[config.mk]
export PLATFORM = ihp-sg13g2
export DESIGN_NAME = dyn_scan_n_flat
export DESIGN_NICKNAME = d
export VERILOG_FILES = /design/src/rtl/dyn_scan_n_pkg.sv /design/src/rtl/dyn_scan_n_if.sv /design/src/rtl/dyn_scan_n_prescaler.sv /design/src/rtl/dyn_scan_n.sv /design/src/flat_wrapper.sv
export SDC_FILE = /design/constraint.sdc
export NUM_CORES = 1
export LEC_CHECK = 0
export ABC_AREA = 1
export CAP_MARGIN = 10
export CORE_MARGIN = 20
export CORE_UTILIZATION = 35
export CTS_BUF_LIST = sg13g2_buf_4
export DETAILED_ROUTE_END_ITERATION = 7
export DONT_BUFFER_PORTS = 1
export PLACE_DENSITY_LB_ADDON = 0.12
export SYNTH_ARGS = -nofsm -noshare
export SYNTH_HDL_FRONTEND = slang
export SYNTH_SLANG_ARGS = --single-unit
[constraint.sdc]
create_clock -name clk -period 2.5 [get_ports clk]
set_input_delay 0.25 -clock clk [delete_from_list [all_inputs] [get_ports clk]]
set_output_delay 0.25 -clock clk [all_outputs]
set_load 0.005 [all_outputs]
[src/rtl/dyn_scan_n_pkg.sv]
// Shared helpers for the dyn_scan_n display scanner: one-hot select,
// slot step size and parameter legality.
package dyn_scan_pkg;

  localparam int unsigned MAX_DIGITS = 64;

  function automatic logic [MAX_DIGITS-1:0] onehot(input int unsigned idx,
                                                   input int unsigned digits);
    logic [MAX_DIGITS-1:0] v;
    v = '0;
    if (idx < digits && idx < MAX_DIGITS) v[idx] = 1'b1;
    return v;
  endfunction

  // Clock cycles per brightness phase.
  function automatic int unsigned calc_step(input int unsigned prescale,
                                            input int unsigned bright_w);
    return prescale >> bright_w;
  endfunction

  function automatic int unsigned cnt_w(input int unsigned range);
    return (range > 1) ? $clog2(range) : 1;
  endfunction

  function automatic bit params_ok(input int unsigned digits,
                                   input int unsigned prescale,
                                   input int unsigned bright_w);
    return (digits >= 2) && (digits <= MAX_DIGITS) &&
           (prescale >= (32'd1 << bright_w)) &&
           ((prescale % (32'd1 << bright_w)) == 0);
  endfunction

endpackage

[src/rtl/dyn_scan_n_if.sv]
// Digit data / brightness in, digit select and value out, for dyn_scan_n.
interface dyn_scan_n_if #(
  parameter int DIGITS   = 6,
  parameter int DW       = 6,
  parameter int BRIGHT_W = 3
) ();
  logic                   en;
  logic [DIGITS*DW-1:0]   din;
  logic [BRIGHT_W-1:0]    bright;
  logic [DW-1:0]          Dout;
  logic [DIGITS-1:0]      Eout;
  logic                   frame;

  modport master (output en, din, bright, input Dout, Eout, frame);
  modport slave  (input en, din, bright, output Dout, Eout, frame);
endinterface

[src/rtl/dyn_scan_n_prescaler.sv]
// Step and PWM phase counters for one digit slot; slot_tick marks the
// last cycle of a slot.
module scan_prescaler
  import dyn_scan_pkg::*;
#(
  parameter int PRESCALE = 1000,
  parameter int BRIGHT_W = 3
) (
  input  logic                clk,
  input  logic                rst,
  input  logic                en,
  output logic [BRIGHT_W-1:0] phase,
  output logic                slot_tick
);

  localparam int unsigned STEP = calc_step(PRESCALE, BRIGHT_W);
  localparam int          SW   = cnt_w(STEP);
  localparam logic [SW-1:0]       STEP_LAST  = SW'(STEP - 1);
  localparam logic [BRIGHT_W-1:0] PHASE_LAST = '1;

  logic [SW-1:0]       step_q, step_d;
  logic [BRIGHT_W-1:0] phase_q, phase_d;
  logic                step_end;

  assign step_end = (step_q == STEP_LAST);

  always_comb begin
    step_d  = step_q;
    phase_d = phase_q;
    if (en) begin
      if (step_end) begin
        step_d  = '0;
        phase_d = phase_q + 1'b1;
      end else begin
        step_d  = step_q + 1'b1;
      end
    end
  end

  always_ff @(posedge clk or negedge rst) begin
    if (!rst) begin
      step_q  <= '0;
      phase_q <= '0;
    end else begin
      step_q  <= step_d;
      phase_q <= phase_d;
    end
  end

  assign phase     = phase_q;
  assign slot_tick = en & step_end & (phase_q == PHASE_LAST);

endmodule

[src/rtl/dyn_scan_n.sv]
// N-digit multiplexed display scanner with PWM brightness and frame snapshot.
// Define DYN_SCAN_LZB_EN to enable leading-zero blanking.
module dyn_scan_n
  import dyn_scan_pkg::*;
#(
  parameter int DIGITS   = 6,
  parameter int DW       = 6,
  parameter int PRESCALE = 1000,
  parameter int BRIGHT_W = 3
) (
  input  logic          clk,
  input  logic          rst,
  dyn_scan_n_if.slave   bus
);

  if (!params_ok(DIGITS, PRESCALE, BRIGHT_W)) begin : g_param_check
    $error("dyn_scan_n: DIGITS must be >= 2 and PRESCALE a multiple of 2**BRIGHT_W");
  end

  localparam int IW = cnt_w(DIGITS);
  localparam logic [IW-1:0] IDX_LAST = IW'(DIGITS - 1);

  logic [IW-1:0]         idx_q, idx_d;
  logic [DIGITS*DW-1:0]  shadow_q, shadow_d;
  logic                  primed_q, primed_d;
  logic [DW-1:0]         dout_q, dout_d;
  logic [DIGITS-1:0]     eout_q, eout_d;
  logic                  frame_q, frame_d;

  logic                  run, wrap, lit, slot_tick;
  logic [BRIGHT_W-1:0]   phase;
  logic [DIGITS-1:0]     blank_vec;

  // The priming cycle only captures din; counters start on the next cycle so
  // that slot 0 gets its full length from already-valid data.
  assign run = bus.en & primed_q;

  scan_prescaler #(
    .PRESCALE (PRESCALE),
    .BRIGHT_W (BRIGHT_W)
  ) u_prescaler (
    .clk       (clk),
    .rst       (rst),
    .en        (run),
    .phase     (phase),
    .slot_tick (slot_tick)
  );

`ifdef DYN_SCAN_LZB_EN
  always_comb begin
    logic nz_above;
    nz_above  = 1'b0;
    blank_vec = '0;
    for (int i = DIGITS - 1; i >= 1; i--) begin
      nz_above     = nz_above | (|shadow_q[i*DW +: DW]);
      blank_vec[i] = ~nz_above;
    end
  end
`else
  assign blank_vec = '0;
`endif

  always_comb begin
    wrap     = slot_tick & (idx_q == IDX_LAST);
    idx_d    = idx_q;
    if (slot_tick) idx_d = wrap ? '0 : idx_q + 1'b1;
    primed_d = primed_q | bus.en;
    shadow_d = (wrap | (bus.en & ~primed_q)) ? bus.din : shadow_q;
    lit      = run & (phase <= bus.bright) & ~blank_vec[idx_q];
    eout_d   = lit ? DIGITS'(onehot(32'(idx_q), DIGITS)) : '0;
    dout_d   = lit ? shadow_q[idx_q*DW +: DW] : '0;
    frame_d  = wrap;
  end

  always_ff @(posedge clk or negedge rst) begin
    if (!rst) begin
      idx_q    <= '0;
      shadow_q <= '0;
      primed_q <= 1'b0;
      dout_q   <= '0;
      eout_q   <= '0;
      frame_q  <= 1'b0;
    end else begin
      idx_q    <= idx_d;
      shadow_q <= shadow_d;
      primed_q <= primed_d;
      dout_q   <= dout_d;
      eout_q   <= eout_d;
      frame_q  <= frame_d;
    end
  end

  assign bus.Dout  = dout_q;
  assign bus.Eout  = eout_q;
  assign bus.frame = frame_q;

endmodule

[src/flat_wrapper.sv]
// flat-port wrapper written by rule: the top's interface ports become plain ports
module dyn_scan_n_flat import dyn_scan_pkg::*;
#(
  parameter int DIGITS   = 6,
  parameter int DW       = 6,
  parameter int PRESCALE = 1000,
  parameter int BRIGHT_W = 3
)
  (clk, rst, bus_en, bus_din, bus_bright, bus_Dout, bus_Eout, bus_frame);
  dyn_scan_n_if #(.DIGITS(DIGITS), .DW(DW), .BRIGHT_W(BRIGHT_W)) bus_i ();
  input  logic clk;
  input  logic rst;
  input wire logic [$bits(bus_i.en)-1:0] bus_en;
  input wire logic [$bits(bus_i.din)-1:0] bus_din;
  input wire logic [$bits(bus_i.bright)-1:0] bus_bright;
  output wire logic [$bits(bus_i.Dout)-1:0] bus_Dout;
  output wire logic [$bits(bus_i.Eout)-1:0] bus_Eout;
  output wire logic [$bits(bus_i.frame)-1:0] bus_frame;
  assign bus_i.en = bus_en;
  assign bus_i.din = bus_din;
  assign bus_i.bright = bus_bright;
  assign bus_Dout = bus_i.Dout;
  assign bus_Eout = bus_i.Eout;
  assign bus_frame = bus_i.frame;
  dyn_scan_n #(.DIGITS(DIGITS), .DW(DW), .PRESCALE(PRESCALE), .BRIGHT_W(BRIGHT_W)) u_core (.clk(clk), .rst(rst), .bus(bus_i));
endmodule
[ihp-sg13g2_excerpts/config.mk]
# Excerpt of ihp-sg13g2/config.mk
# The design's config.mk overrides what is set with ?=.
export DONT_USE_CELLS += \
sg13g2_lgcp_1 \
sg13g2_sighold \
sg13g2_slgcp_1 \
sg13g2_dfrbp_2
export IO_PLACER_V ?= Metal2
export IO_PLACER_H ?= Metal3
export MIN_ROUTING_LAYER    ?= Metal2
export MAX_ROUTING_LAYER    ?= Metal5
[ihp-sg13g2_excerpts/tech.lef]
# Excerpt of ihp-sg13g2/lef/sg13g2_tech.lef
LAYER Metal1
  TYPE ROUTING ;
  DIRECTION HORIZONTAL ;
  PITCH 0.42 ;
  WIDTH 0.16 ;
END Metal1
LAYER Metal2
  TYPE ROUTING ;
  DIRECTION VERTICAL ;
  PITCH 0.48 ;
  WIDTH 0.20 ;
END Metal2
LAYER Metal3
  TYPE ROUTING ;
  DIRECTION HORIZONTAL ;
  PITCH 0.42 ;
  WIDTH 0.20 ;
END Metal3
LAYER Metal4
  TYPE ROUTING ;
  DIRECTION VERTICAL ;
  PITCH 0.48 ;
  WIDTH 0.20 ;
END Metal4
LAYER Metal5
  TYPE ROUTING ;
  DIRECTION HORIZONTAL ;
  PITCH 0.42 ;
  WIDTH 0.20 ;
END Metal5
# Excerpt of ihp-sg13g2/lef/sg13g2_stdcell.lef
SITE CoreSite
  CLASS CORE ;
  SIZE 0.48 BY 3.78 ;
END CoreSite
[ihp-sg13g2_excerpts/setRC.tcl]
# Excerpt of ihp-sg13g2/setRC.tcl
# kohm/um and pF/um, for estimates until the routed wires are extracted.
set_layer_rc -layer Metal2 -resistance 2.53519E-03 -capacitance 1.69121E-04
set_layer_rc -layer Metal3 -resistance 1.54329E-03 -capacitance 1.82832E-04
set_layer_rc -layer Metal4 -resistance 6.31424E-04 -capacitance 1.66454E-04
set_layer_rc -layer Metal5 -resistance 6.84051E-04 -capacitance 8.57431E-05
set_wire_rc -signal -resistance 2.07259E-03 -capacitance 1.73072E-04
set_wire_rc -clock -resistance 2.48603E-03 -capacitance 1.44812E-04
[ihp-sg13g2_excerpts/cells.lib]
/* Excerpt of the cell library that the flow read, with its values unchanged. Cells: for some kinds
   of gate, the type with the most instances after synthesis of run 1. It also covers part of the
   worst setup path after synthesis of run 1. Delay tables are given for some arcs of that path.
   Other cells, attributes and tables are omitted. */
/* ihp-sg13g2/lib/sg13g2_stdcell_typ_1p20V_25C.lib */
library (sg13g2_stdcell_typ_1p20V_25C) {
  delay_model : table_lookup;
  capacitive_load_unit (1,pf);
  leakage_power_unit : "1pW";
  time_unit : "1ns";
  voltage_unit : "1V";
  input_threshold_pct_fall : 50;
  input_threshold_pct_rise : 50;
  nom_temperature : 25;
  nom_voltage : 1.2;
  output_threshold_pct_fall : 50;
  output_threshold_pct_rise : 50;
  slew_lower_threshold_pct_fall : 20;
  slew_lower_threshold_pct_rise : 20;
  slew_upper_threshold_pct_fall : 80;
  slew_upper_threshold_pct_rise : 80;
  operating_conditions (sg13g2_stdcell_typ_1p20V_25C) {
    process : 1;
    temperature : 25;
    voltage : 1.2;
  }
  lu_table_template (TIMING_DELAY_7x7ds1) {
    variable_1 : input_net_transition;
    variable_2 : total_output_net_capacitance;
  }
  cell (sg13g2_a21oi_1) {
    area : 9.072;
    cell_leakage_power : 114.477;
    pin (Y) {
      direction : "output";
      function : "!((A1*A2)+B1)";
    }
    pin (A1) {
      direction : "input";
      capacitance : 0.00301392;
    }
    pin (A2) {
      direction : "input";
      capacitance : 0.00304949;
    }
    pin (B1) {
      direction : "input";
      capacitance : 0.00287829;
    }
  }
  cell (sg13g2_buf_16) {
    area : 45.36;
    pin (X) {
      direction : "output";
      function : "A";
      timing () {
        related_pin : "A";
        timing_sense : positive_unate;
        timing_type : combinational;
        cell_rise (TIMING_DELAY_7x7ds1) {
          index_1 ("0.0186, 0.0966, 0.174, 0.3294, 0.6408, 1.263, 2.5074");
          index_2 ("0.001, 0.3744, 0.624, 1.0368, 1.728, 2.88, 4.8");
          values ( \
            "0.0559696, 0.129942, 0.174003, 0.246122, 0.366899, 0.567565, 0.901839", \
            "0.09361, 0.168776, 0.212744, 0.284899, 0.405533, 0.606663, 0.940961", \
            "0.118026, 0.195208, 0.238981, 0.311206, 0.431669, 0.632459, 0.966917", \
            "0.153532, 0.234971, 0.278392, 0.350112, 0.470125, 0.670778, 1.00496", \
            "0.20233, 0.294003, 0.336776, 0.408536, 0.527923, 0.72739, 1.06152", \
            "0.267844, 0.375442, 0.419163, 0.490642, 0.60992, 0.808407, 1.14129", \
            "0.357741, 0.487835, 0.534002, 0.609052, 0.728364, 0.926306, 1.25873" \
          );
        }
      }
    }
    pin (A) {
      direction : "input";
      capacitance : 0.0170499;
    }
  }
  cell (sg13g2_dfrbpq_1) {
    area : 48.9888;
    cell_leakage_power : 510.516;
    pin (Q) {
      direction : "output";
      function : "IQ";
    }
    pin (CLK) {
      direction : "input";
      capacitance : 0.00276968;
    }
    pin (D) {
      direction : "input";
      capacitance : 0.00141962;
    }
    pin (RESET_B) {
      direction : "input";
      capacitance : 0.00508666;
    }
    ff (IQ,IQN) {
      clear : "RESET_B'";
      clocked_on : "CLK";
      next_state : "D";
    }
  }
  cell (sg13g2_inv_1) {
    area : 5.4432;
    cell_leakage_power : 63.0032;
    pin (Y) {
      direction : "output";
      function : "!(A)";
    }
    pin (A) {
      direction : "input";
      capacitance : 0.00286745;
    }
  }
  cell (sg13g2_nand2_1) {
    area : 7.2576;
    cell_leakage_power : 81.2456;
    pin (Y) {
      direction : "output";
      function : "!(A*B)";
    }
    pin (A) {
      direction : "input";
      capacitance : 0.00288593;
    }
    pin (B) {
      direction : "input";
      capacitance : 0.00297812;
    }
  }
  cell (sg13g2_nor2_1) {
    area : 7.2576;
    cell_leakage_power : 82.9235;
    pin (Y) {
      direction : "output";
      function : "!(A+B)";
    }
    pin (A) {
      direction : "input";
      capacitance : 0.00304068;
    }
    pin (B) {
      direction : "input";
      capacitance : 0.00291906;
    }
  }
  cell (sg13g2_nor3_2) {
    area : 16.3296;
    pin (Y) {
      direction : "output";
      function : "!(A+B+C)";
      timing () {
        related_pin : "B";
        timing_sense : negative_unate;
        timing_type : combinational;
        cell_rise (TIMING_DELAY_7x7ds1) {
          index_1 ("0.0186, 0.0966, 0.174, 0.3294, 0.6408, 1.263, 2.5074");
          index_2 ("0.001, 0.0468, 0.078, 0.1296, 0.216, 0.36, 0.6");
          values ( \
            "0.0646975, 0.269395, 0.406645, 0.633352, 1.01275, 1.64505, 2.69874", \
            "0.0892436, 0.298488, 0.43628, 0.663492, 1.04352, 1.67575, 2.72967", \
            "0.103805, 0.324675, 0.46273, 0.689967, 1.07028, 1.70316, 2.75697", \
            "0.121817, 0.374676, 0.516109, 0.744561, 1.12484, 1.75806, 2.81241", \
            "0.144463, 0.459076, 0.61494, 0.853322, 1.23753, 1.87139, 2.92623", \
            "0.178861, 0.584793, 0.771326, 1.04058, 1.44919, 2.09473, 3.1501", \
            "0.233236, 0.762208, 1.00207, 1.33103, 1.8054, 2.50736, 3.5984" \
          );
        }
      }
    }
    pin (A) {
      direction : "input";
      capacitance : 0.00575969;
    }
    pin (B) {
      direction : "input";
      capacitance : 0.0057518;
    }
    pin (C) {
      direction : "input";
      capacitance : 0.00557185;
    }
  }
}
### The excerpt's cells in the synthesized netlist of run 1

Instances and area:

| cell type | number | total area (µm²) |
|---|---|---|
| nand2_1 | 72 | 522.5 |
| dfrbpq_1 | 63 | 3086.3 |
| nor2_1 | 17 | 123.4 |
| inv_1 | 17 | 92.5 |
| a21oi_1 | 10 | 90.7 |
| buf_16 | 3 | 136.1 |
| nor3_2 | 2 | 32.7 |
| other types (18) | 132 | 1340.5 |
| all cells | 316 | 5424.7 |

### Slew, load and delay along the worst setup path after synthesis of run 1

No wires, ideal clock.

| launch | value |
|---|---|
| path type | reg2reg |
| clock arrival at the launching flip-flop | 0.0000 ns |

Arcs:

| cell type | timing arc | edges | input transition (ns) | fanout | load capacitance (pF) | arc delay (ns) | output arrival (ns) |
|---|---|---|---|---|---|---|---|
| dfrbpq_1 | CLK -> Q | rise -> rise | 0.0000 | 5 | 0.0289 | 0.2277 | 0.2277 |
| inv_4 | A -> Y | rise -> fall | 0.1251 | 3 | 0.0119 | 0.0461 | 0.2738 |
| nor3_2 | B -> Y | fall -> rise | 0.0322 | 8 | 0.0241 | 0.1727 | 0.4465 |
| nand4_1 | C -> Y | rise -> fall | 0.1859 | 1 | 0.0036 | 0.1466 | 0.5931 |
| buf_4 | A -> X | fall -> fall | 0.0909 | 10 | 0.0303 | 0.1177 | 0.7108 |
| nand2_2 | A -> Y | fall -> rise | 0.0397 | 1 | 0.0087 | 0.0377 | 0.7485 |
| buf_8 | A -> X | rise -> rise | 0.0458 | 9 | 0.0696 | 0.0960 | 0.8445 |
| buf_16 | A -> X | rise -> rise | 0.0485 | 10 | 0.0568 | 0.0815 | 0.9260 |
| nand2_2 | A -> Y | rise -> fall | 0.0293 | 1 | 0.0028 | 0.0348 | 0.9608 |
| nand2_1 | A -> Y | fall -> rise | 0.0236 | 1 | 0.0014 | 0.0253 | 0.9861 |

| at the end point | value |
|---|---|
| arrival time | 0.9861 ns |
| required time | 2.3819 ns |
| setup slack | 1.3958 ns |

==> run_results.csv, run 1 <==
group,metric,value,unit
die,initial_utilization,36.1,%
clock_network,cts.repair_timing.setup_buffer_count,0,
sta,setup_viol,0,
place,post-place-ws,0.645,ns
sta,max-slew-margin-rel,83.0,%
global_routing,grt-ovfl-total,0,
layout,area_growth_syn_to_layout,2.64,%
drt,drt-initial-drc-count,76,
layout,stdcell_area,5570,µm²
synth,synth_top_cell_by_area,"dfrbpq_1",
layout,num_antenna_cells,0,
die,die-area,27100,µm²
global_routing,grt_pass1_vias,2306,
drt,dr_wl_metal4,48,µm
synth,yosysWarnings,1,
die,taps,0,
setup_path,arrival,2.00,ns
pwr,finalPower,2010,µW
pwr,powerDensity,362,nW/µm²
run_status,violations,"max-fanout violations",
pwr,comb_power_share,3.6,%
global_routing,antenna_found_initial,0,
sta,setup_ws,0.667,ns
worst_hold_path,min_path_cells,2,
synth,syn-num-nets,358,
pwr,p_clk_share,24.2,%
synth,syn_area_per_cell,17.2,µm²
clock_network,clk_pin_slew,0.04,ns
layout,final_layout_size_suffix_gt1_share,15.6,%
global_routing,grt_pass1_wl,15500,µm
drt,wl,10100,µm
drt,wl_metal3,4970,µm
layout,register_area,3090,µm²
synth,synth_top_area_share,56.9,%
sta,drv_slew,0,
die,die_w,165,µm
setup_path,cp-start-kind,"flop",
clock_network,clock-root-buffer,"buf_4",
drt,drc,0,
synth,syn_area,5430,µm²
layout,multiInputGateArea,1980,µm²
place,dp_hpwl,7590,µm
pwr,p_switching,305,µW
clock_network,numCtsBuffers,17,
pwr,peakVddDrop,0.00672,V
sta,skew,0.00441,ns
sta,tightest_slew,0.426,ns
sta,holdWs,0.0537,ns
clock_network,clock_sinks,63,
synth,synth_cells,316,
sta,finalHoldViolations,0,
job,drv_cap,0,
synth,synth_cell_types,25,
sta,grt_setup_unrepaired,"no",
setup_path,cp_max_fo,8,
clock_network,insertion_delay,0.28,ns
sta,min_period_over_period,73.3,%
synth,synthTopCellsByArea,"dfrbpq_1 (57%), nand2_1 (9.6%), nand3_1 (6.9%)",
synth,synth_seq_cells,63,
clock_network,hold_buffers,0,
drt,avgViaCountPerCell,6.03,
pwr,p_int,1710,µW
setup_path,worstSetupPathType,"flop to flop",
drt,route.antenna.remaining_nets,0,
drt,wl_per_cell,29.6,µm
pwr,p_sw_share,15.1,%
drt,wl_metal2,5030,µm
sta,finalCriticalPeriod,1.83,ns
global_routing,grt_use_total,5.42,%
pwr,seqPwrFrac,72.2,%
sta,drv_fanout,1,
clock_network,ctsHtreeMaxLevel,4,
global_routing,grt_start_max_net_pins,64,
setup_path,r2r_cells,8,
run_status,status,"complete, but fails checks",
die,core.rowCount,32,
clock_network,clk_path_buf_depth,2,
worst_hold_path,hp-class,"input port to flop",
die,core_area,15000,µm²
die,io_pins,55,
layout,nets,382,
drt,first_pass_iters,4,
synth,synth_seq_area_share,56.9,%
die,die_h,165,µm
setup_path,worstSetupEndpointType,"flop",
sta,tns,0,ns
sta,fmaxAchievable,546,MHz
drt,vias,2044,
clock_network,cts_tree,"done",
layout,nFillCells,983,
clock_network,cts_resized,0,
pwr,p_leak,0.606,µW
place,portBuffers,0,
drt,dr.max_layer_used,"Metal4",
place,gp_congestion,0.496,
place,placed_area,5320,µm²
setup_path,cp.required,2.67,ns
[cell families after synthesis]
family                 Yosys count  share of synthesized area (%)
multiplexers                     3                           1.00
XOR/XNOR                         5                           1.34
flip-flops                      63                           56.9
buffers and inverters           33                           6.59
AO/OA/AOI/OAI                   29                           5.14
AND/OR/NAND/NOR                183                           29.0
[cell usage after synthesis, drive strengths merged]
cell / n
nand2: 104
dfrbpq: 63
nand3: 41
inv: 19
nor2: 17
buf: 14
a21oi: 10
o21ai: 10
a22oi: 9
nor2b: 9
nor3: 7
xnor2: 5
mux2: 3
and2: 2
nand2b: 1
nand4: 1
nor4: 1
[metal layers]
metal,track usage [%],up-vias
Metal1,-,1123
Metal2,12.4,908
Metal3,9.58,13
Metal4,0,0
Metal5,0,-
[power by group through the flow]
stage	clock network, µW	logic, µW	registers [µW]
2_1_floorplan	0	60.7	1460
3_3_place_gp	0	72.2	1470
3_5_place_dp	0	74.9	1470
4_1_cts	501	73.3	1460
5_1_grt	543	88.7	1460
6_report	487	72.5	1460
[worst max-delay path, cell delays in order, from the launching register on]
cell	delay (ns)
dfrbpq_1	0.26
inv_4	0.05
nor3_2	0.23
nand4_1	0.44
nand2_2	0.15
buf_1	0.20
buf_1	0.26
nand2_2	0.08
nand2_1	0.04
[per-stage QoR]
step / util (%) / instances
floorplan: - / 316
global placement: 35.4 / 321
detailed placement: 35.4 / 321
CTS: 37.0 / 339
global route: 37.0 / 339
finish: 37.0 / 339
[worst paths after layout]
path | slack, ns | to | startpoint
min in group asynchronous | 0.07 | u_core.bus.Dout[4] | rst
max reg2reg | 0.67 | u_core.shadow_q[32] | u_core.idx_q[2]
min | 0.05 | u_core.shadow_q[34] | bus_din[34]
max in group asynchronous | 2.37 | u_core.shadow_q[4] | rst
max | 0.67 | u_core.shadow_q[32] | u_core.idx_q[2]
min reg2reg | 0.30 | u_core.u_prescaler.step_q[6] | u_core.u_prescaler.step_q[6]
[layout make-up]
cell class                 instances  share of cell area [%]
clock inverter                     1                  0.0978
sequential                        63                    55.4
clock buffer                      17                    4.43
timing repair buffer              19                    2.48
multi-input combinational        220                    35.6
inverter                          19                    1.99
[state kept, by name, indices dropped and copies added (netlist names)]
signal,count
u_core.idx_q,3
u_core.bus.Eout,6
u_core.u_prescaler.phase,3
u_core.bus.frame,1
u_core.shadow_q,36
u_core.u_prescaler.step_q,7
u_core.bus.Dout,6
u_core.primed_q,1
[placed cells by master (no fill, tap or decap), types with 2 or more instances in the layout]
cell type	instances
a21oi_1	10
a22oi_1	9
and2_1	2
buf_1	19
buf_4	17
dfrbpq_1	63
inv_1	18
mux2_1	3
nand2_1	72
nand2_2	32
nand3_1	41
nor2_1	17
nor2b_1	9
nor3_1	5
nor3_2	2
o21ai_1	10
xnor2_1	5
Power figures use the tool's default switching activity.
==> inputs of run 2 (changes only) <==
Clock period 2.5 ns to 1.5 ns, I/O delays scaled along.
==> run 2 against run 1 <==
  * The flow still finishes with violations (max-fanout violations)
  * First-iteration DRC count grew 5.3%
  * Critical path depth is the same
  * Clock skew grew 0.00081 ns
  * Via count grew 8.3%
  * Sequential cell count is the same
  * Setup slack lost 0.46 ns
  * Register-to-register slack lost 0.46 ns
  * Clock-buffer cell count is the same
  * Final area grew 13%
==> run_results.csv, run 2 (synthesis gave the netlist of run 1 again) <==
group,metric,value,unit
sta,tns,0,ns
pwr,p_leak,0.575,µW
sta,finalHoldViolations,0,
pwr,comb_power_share,6.3,%
drt,first_pass_iters,4,
sta,fmaxAchievable,776,MHz
die,io_pins,55,
global_routing,grt_use_total,5.56,%
clock_network,cts.repair_timing.setup_buffer_count,0,
clock_network,clock_sinks,63,
drt,wl_per_cell,27.4,µm
global_routing,grt_pass1_wl,16100,µm
setup_path,crit_path_end,"u_core.shadow_q[20]",
drt,wl_metal2,5280,µm
setup_path,cp-start-kind,"flop",
drt,drc,0,
layout,num_antenna_cells,0,
place,portBuffers,0,
pwr,p_switching,530,µW
clock_network,cts_tree,"done",
drt,avgViaCountPerCell,5.75,
place,dp_hpwl,7540,µm
clock_network,ctsHtreeMaxLevel,4,
layout,largest_register_ffs,36,
clock_network,clk_path_buf_depth,2,
die,die_h,165,µm
run_status,violations,"max-fanout violations",
layout,reg_top3,"u_core.shadow_q (36), u_core.u_prescaler.step_q (7)",
global_routing,antenna_found_initial,0,
setup_path,reg2reg_from,"u_core.primed_q",
setup_path,r2r-end,"u_core.shadow_q[20]",
layout,final_layout_size_suffix_gt1_share,14.0,%
layout,area_growth_syn_to_layout,16.0,%
global_routing,grt_start_max_net_pins,51,
pwr,seqPwrFrac,70.4,%
global_routing,grt-ovfl-total,0,
sta,tightest_slew,0.529,ns
pwr,p_clk_share,23.2,%
pwr,peakVddDrop,0.00835,V
sta,skew,0.00521,ns
worst_hold_path,hp-class,"input port to flop",
setup_path,worstSetupPathType,"flop to flop",
drt,vias,2214,
sta,max-slew-margin-rel,78.9,%
clock_network,hold_buffers,39,
setup_path,ff2ff_setup_slack,0.21,ns
setup_path,startpoint,"u_core.primed_q",
global_routing,grt_pass1_vias,2475,
drt,wl_metal3,5180,µm
drt,dr.max_layer_used,"Metal4",
die,initial_utilization,36.1,%
clock_network,cts_resized,0,
clock_network,clock-root-buffer,"buf_4",
drt,wl,10600,µm
layout,top_register,"u_core.shadow_q",
pwr,powerDensity,547,nW/µm²
layout,layout_common_cells,"nand2_1 (72), dfrbpq_1 (63), dlygate4sd3_1 (43)",
job,drv_cap,0,
layout,layout_commonest_cell,"nand2_1",
place,dp.cells,322,
layout,nFillCells,938,
run_status,status,"complete, but fails checks",
drt,route.antenna.remaining_nets,0,
setup_path,r2r_cells,8,
drt,dr_wl_metal4,103,µm
place,gp_congestion,0.499,
setup_path,worstSetupEndpointType,"flop",
setup_path,cp_max_fo,7,
layout,stdcell_count,385,
sta,drv_fanout,3,
sta,grt_setup_unrepaired,"no",
sta,finalCriticalPeriod,1.29,ns
die,core.rowCount,32,
pwr,p_sw_share,15.4,%
clock_network,clk_pin_slew,0.04,ns
die,core_area,15000,µm²
pwr,p_int,2910,µW
clock_network,numCtsBuffers,17,
setup_path,arrival,1.46,ns
drt,drt-initial-drc-count,80,
sta,drv_slew,0,
clock_network,insertion_delay,0.28,ns
sta,min_period_over_period,85.9,%
setup_path,cp.required,1.67,ns
sta,setup_viol,0,
layout,nets,428,
die,die-area,27100,µm²
die,die_w,165,µm
die,taps,0,
run 2: cell count changes in the layout (fill, tap and decap cells not counted):
cell,delta
buf_1,+2
dlygate4sd3_1,+43
buf_2,+1
run 2: metal layers:
layer | up-vias | global-route usage (%)
Metal1 | 1214 | -
Metal5 | - | 0
Metal3 | 19 | 9.40
Metal2 | 981 | 13.3
Metal4 | 0 | 0
run 2: area by class of cell:
cell class	count	area (µm²)	area share (%)
Inverter	19	111	1.76
Clock buffer	17	247	3.92
Timing Repair Buffer	65	864	13.7
Multi-Input combinational cell	220	1980	31.5
Clock inverter	1	5.44	0.0865
Sequential cell	63	3090	49.0
run 2: per-stage QoR:
stage	util, %	worst slack, ns	hold WS (ns)	total power [µW]	area [µm²]
floorplan	-	0.396	0.241	2540	5430
global placement	35.4	0.249	0.244	2570	5330
detailed placement	35.4	0.205	0.245	2570	5330
CTS	41.3	0.190	0.00769	3440	6210
global route	41.9	0.0504	0.00880	3570	6290
finish	41.9	0.211	0.0205	3440	6290
run 2: worst min path at each step:
stage	to	cells after the start	from	slack [ns]
CTS	u_core.bus.Dout[2]	0	rst	0.008
detailed placement	u_core.shadow_q[14]	2	bus_din[14]	0.24
global placement	u_core.shadow_q[18]	2	bus_din[18]	0.24
finish	u_core.u_prescaler.step_q[1]	2	bus_en	0.02
floorplan	u_core.shadow_q[10]	2	bus_din[10]	0.24
global route	u_core.u_prescaler.step_q[0]	2	bus_en	0.009
run 2: critical path, cell delays in order (launching register included):
cell	delay (ns)
dfrbpq_1	0.20
nand2_2	0.11
nor2_1	0.13
nand4_1	0.20
buf_1	0.18
buf_1	0.13
buf_1	0.12
nand3_1	0.06
nand2_1	0.05
run 2: power groups by stage:
stage | registers (µW) | clock network (µW) | logic, µW
after global placement | 2450 | 0 | 122
final | 2420 | 799 | 218
after CTS | 2420 | 821 | 196
after detailed placement | 2450 | 0 | 123
after floorplan | 2440 | 0 | 101
after global routing | 2430 | 899 | 245
==> inputs of run 3 (changes only) <==
Settings changed: CELL_PAD_IN_SITES_DETAIL_PLACEMENT from default to 1, CELL_PAD_IN_SITES_GLOBAL_PLACEMENT from default to 1.
==> run 3 against run 2 <==
  * The flow finishes with violations (negative hold slack, max-fanout violations)
  * Core utilization is 0.14 points lower
  * Hold slack worse by 0.044 ns
  * Non-clock buffer count is 4 lower
  * Sequential share of layout area is 0.17 points higher
==> run_results.csv, run 3 (synthesis gave the netlist of run 1 again) <==
group,metric,value,unit
die,die_w,165,µm
layout,final_layout_size_suffix_gt1_share,14.7,%
global_routing,grt_start_max_net_pins,62,
clock_network,numCtsBuffers,17,
pwr,powerDensity,547,nW/µm²
clock_network,clk_path_buf_depth,2,
die,die-area,27100,µm²
global_routing,grt_pass1_wl,16800,µm
worst_hold_path,hp-class,"input port to async pin",
clock_network,cts_tree,"done",
die,core.rowCount,32,
die,core_area,15000,µm²
pwr,seqPwrFrac,70.8,%
layout,top_register,"u_core.shadow_q",
place,dp_hpwl,7800,µm
layout,area_growth_syn_to_layout,15.6,%
global_routing,antenna_found_initial,0,
setup_path,critPathSlowestCell,"dfrbpq_1",
layout,nets,424,
setup_path,worstSetupPathType,"flop to flop",
setup_path,arrival,1.47,ns
global_routing,grt-ovfl-total,0,
pwr,p_clk_share,23.4,%
setup_path,max_stage_delay,0.20,ns
layout,layout_commonest_cell,"nand2_1",
sta,drv_slew,0,
layout,reg_top3,"u_core.shadow_q (36), u_core.u_prescaler.step_q (7)",
pwr,p_sw_share,15.3,%
sta,holdWs,-0.0233,ns
sta,setup_ws,0.195,ns
clock_network,clock_sinks,63,
sta,setup_viol,0,
sta,finalHoldViolations,41,
drt,wl,10700,µm
setup_path,cp_max_fo,8,
setup_path,cp-start-kind,"flop",
place,gp_congestion,0.499,
die,die_h,165,µm
sta,tns,0,ns
clock_network,ctsHtreeMaxLevel,4,
sta,fmaxAchievable,766,MHz
sta,grt_setup_unrepaired,"no",
setup_path,cpMostUsedCell,"buf_1",
sta,drv_fanout,2,
drt,drt-initial-drc-count,65,
sta,min_period_over_period,87.0,%
pwr,peakVddDrop,0.00615,V
setup_path,cp.required,1.66,ns
place,portBuffers,0,
pwr,p_leak,0.554,µW
setup_path,worst-path-buf-inv,3,
die,initial_utilization,36.1,%
clock_network,insertion_delay,0.28,ns
global_routing,grt_use_total,5.68,%
sta,tightest_slew,0.345,ns
run_status,violations,"negative hold slack, max-fanout violations",
layout,final_util,41.7,%
die,io_pins,55,
layout,num_antenna_cells,0,
setup_path,crit_chain,"nand2_1 -> nor2_1 -> nand4_1 -> buf_1 -> buf_1 -> buf_1 -> nand3_1 -> nand2_1",
drt,drc,0,
sta,max-slew-margin-rel,86.2,%
job,drv_cap,0,
clock_network,clk_pin_slew,0.04,ns
drt,avgViaCountPerCell,5.78,
drt,first_pass_iters,4,
layout,largest_register_ffs,36,
place,post-place-ws,0.154,ns
clock_network,clock-root-buffer,"buf_4",
run_status,status,"complete, but fails checks",
pwr,comb_power_share,5.9,%
setup_path,worstSetupEndpointType,"flop",
drt,vias,2203,
sta,finalCriticalPeriod,1.31,ns
pwr,p_int,2910,µW
drt,wl_per_cell,28.2,µm
layout,layout_common_cells,"nand2_1 (72), dfrbpq_1 (63), nand3_1 (41)",
drt,route.antenna.remaining_nets,0,
die,taps,0,
pwr,p_switching,523,µW
setup_path,cp_top_family,"simple AND/OR/NAND/NOR gates",
global_routing,grt_pass1_vias,2594,
sta,skew,0.00606,ns
==> run 3: through the flow <==
stage	cell area, µm²	power [µW]	cells
after floorplan	5430	2540	316
after global placement	5360	2570	323
after detailed placement	5360	2580	323
after CTS	6240	3450	379
after global routing	6270	3560	381
final	6270	3430	381
==> run 3: layer usage <==
| metal | global-route usage (%) | routed length, µm | vias up |
|---|---|---|---|
| Metal2 | 13.7 | 5690 | 988 |
| Metal4 | 0 | 22 | 0 |
| Metal5 | 0 | 0 | - |
| Metal1 | - | - | 1207 |
| Metal3 | 9.44 | 5020 | 8 |
==> run 3: path summary, 6_finish.rpt <==
check                                             start  slack, ns                      endpoint  cells after the start
max                        u_core.u_prescaler.step_q[2]       0.19           u_core.shadow_q[24]                      8
min                                                 rst      -0.02            u_core.shadow_q[3]                      0
max reg2reg                u_core.u_prescaler.step_q[2]       0.19           u_core.shadow_q[24]                      8
min reg2reg                u_core.u_prescaler.step_q[6]       0.30  u_core.u_prescaler.step_q[6]                      2
max in group asynchronous                           rst       0.83           u_core.shadow_q[33]                      1
min in group clk                                 bus_en       0.04  u_core.u_prescaler.step_q[0]                      2
==> run 3: what timing repair did <==
action,in CTS,in global routing
hold buffers,38,2
setup endpoints to repair,0,8
resized for setup,0,1
hold endpoints to repair,40,12
setup buffers,0,0
==> run 3: cell type report <==
| cell class | instances | area, µm² |
|---|---|---|
| fill | 1019 | 8770 |
| clock inverter | 1 | 5.44 |
| clock buffer | 17 | 247 |
| multi-input combinational | 220 | 1980 |
| sequential | 63 | 3090 |
| timing repair buffer | 61 | 838 |
| inverter | 19 | 111 |
==> run 3: power groups by stage <==
stage / sequential [µW] / clock, µW / combinational, µW
floorplan: 2440 / 0 / 101
global placement: 2450 / 0 / 121
detailed placement: 2450 / 0 / 127
CTS: 2430 / 829 / 194
global route: 2430 / 901 / 228
finish: 2430 / 801 / 202
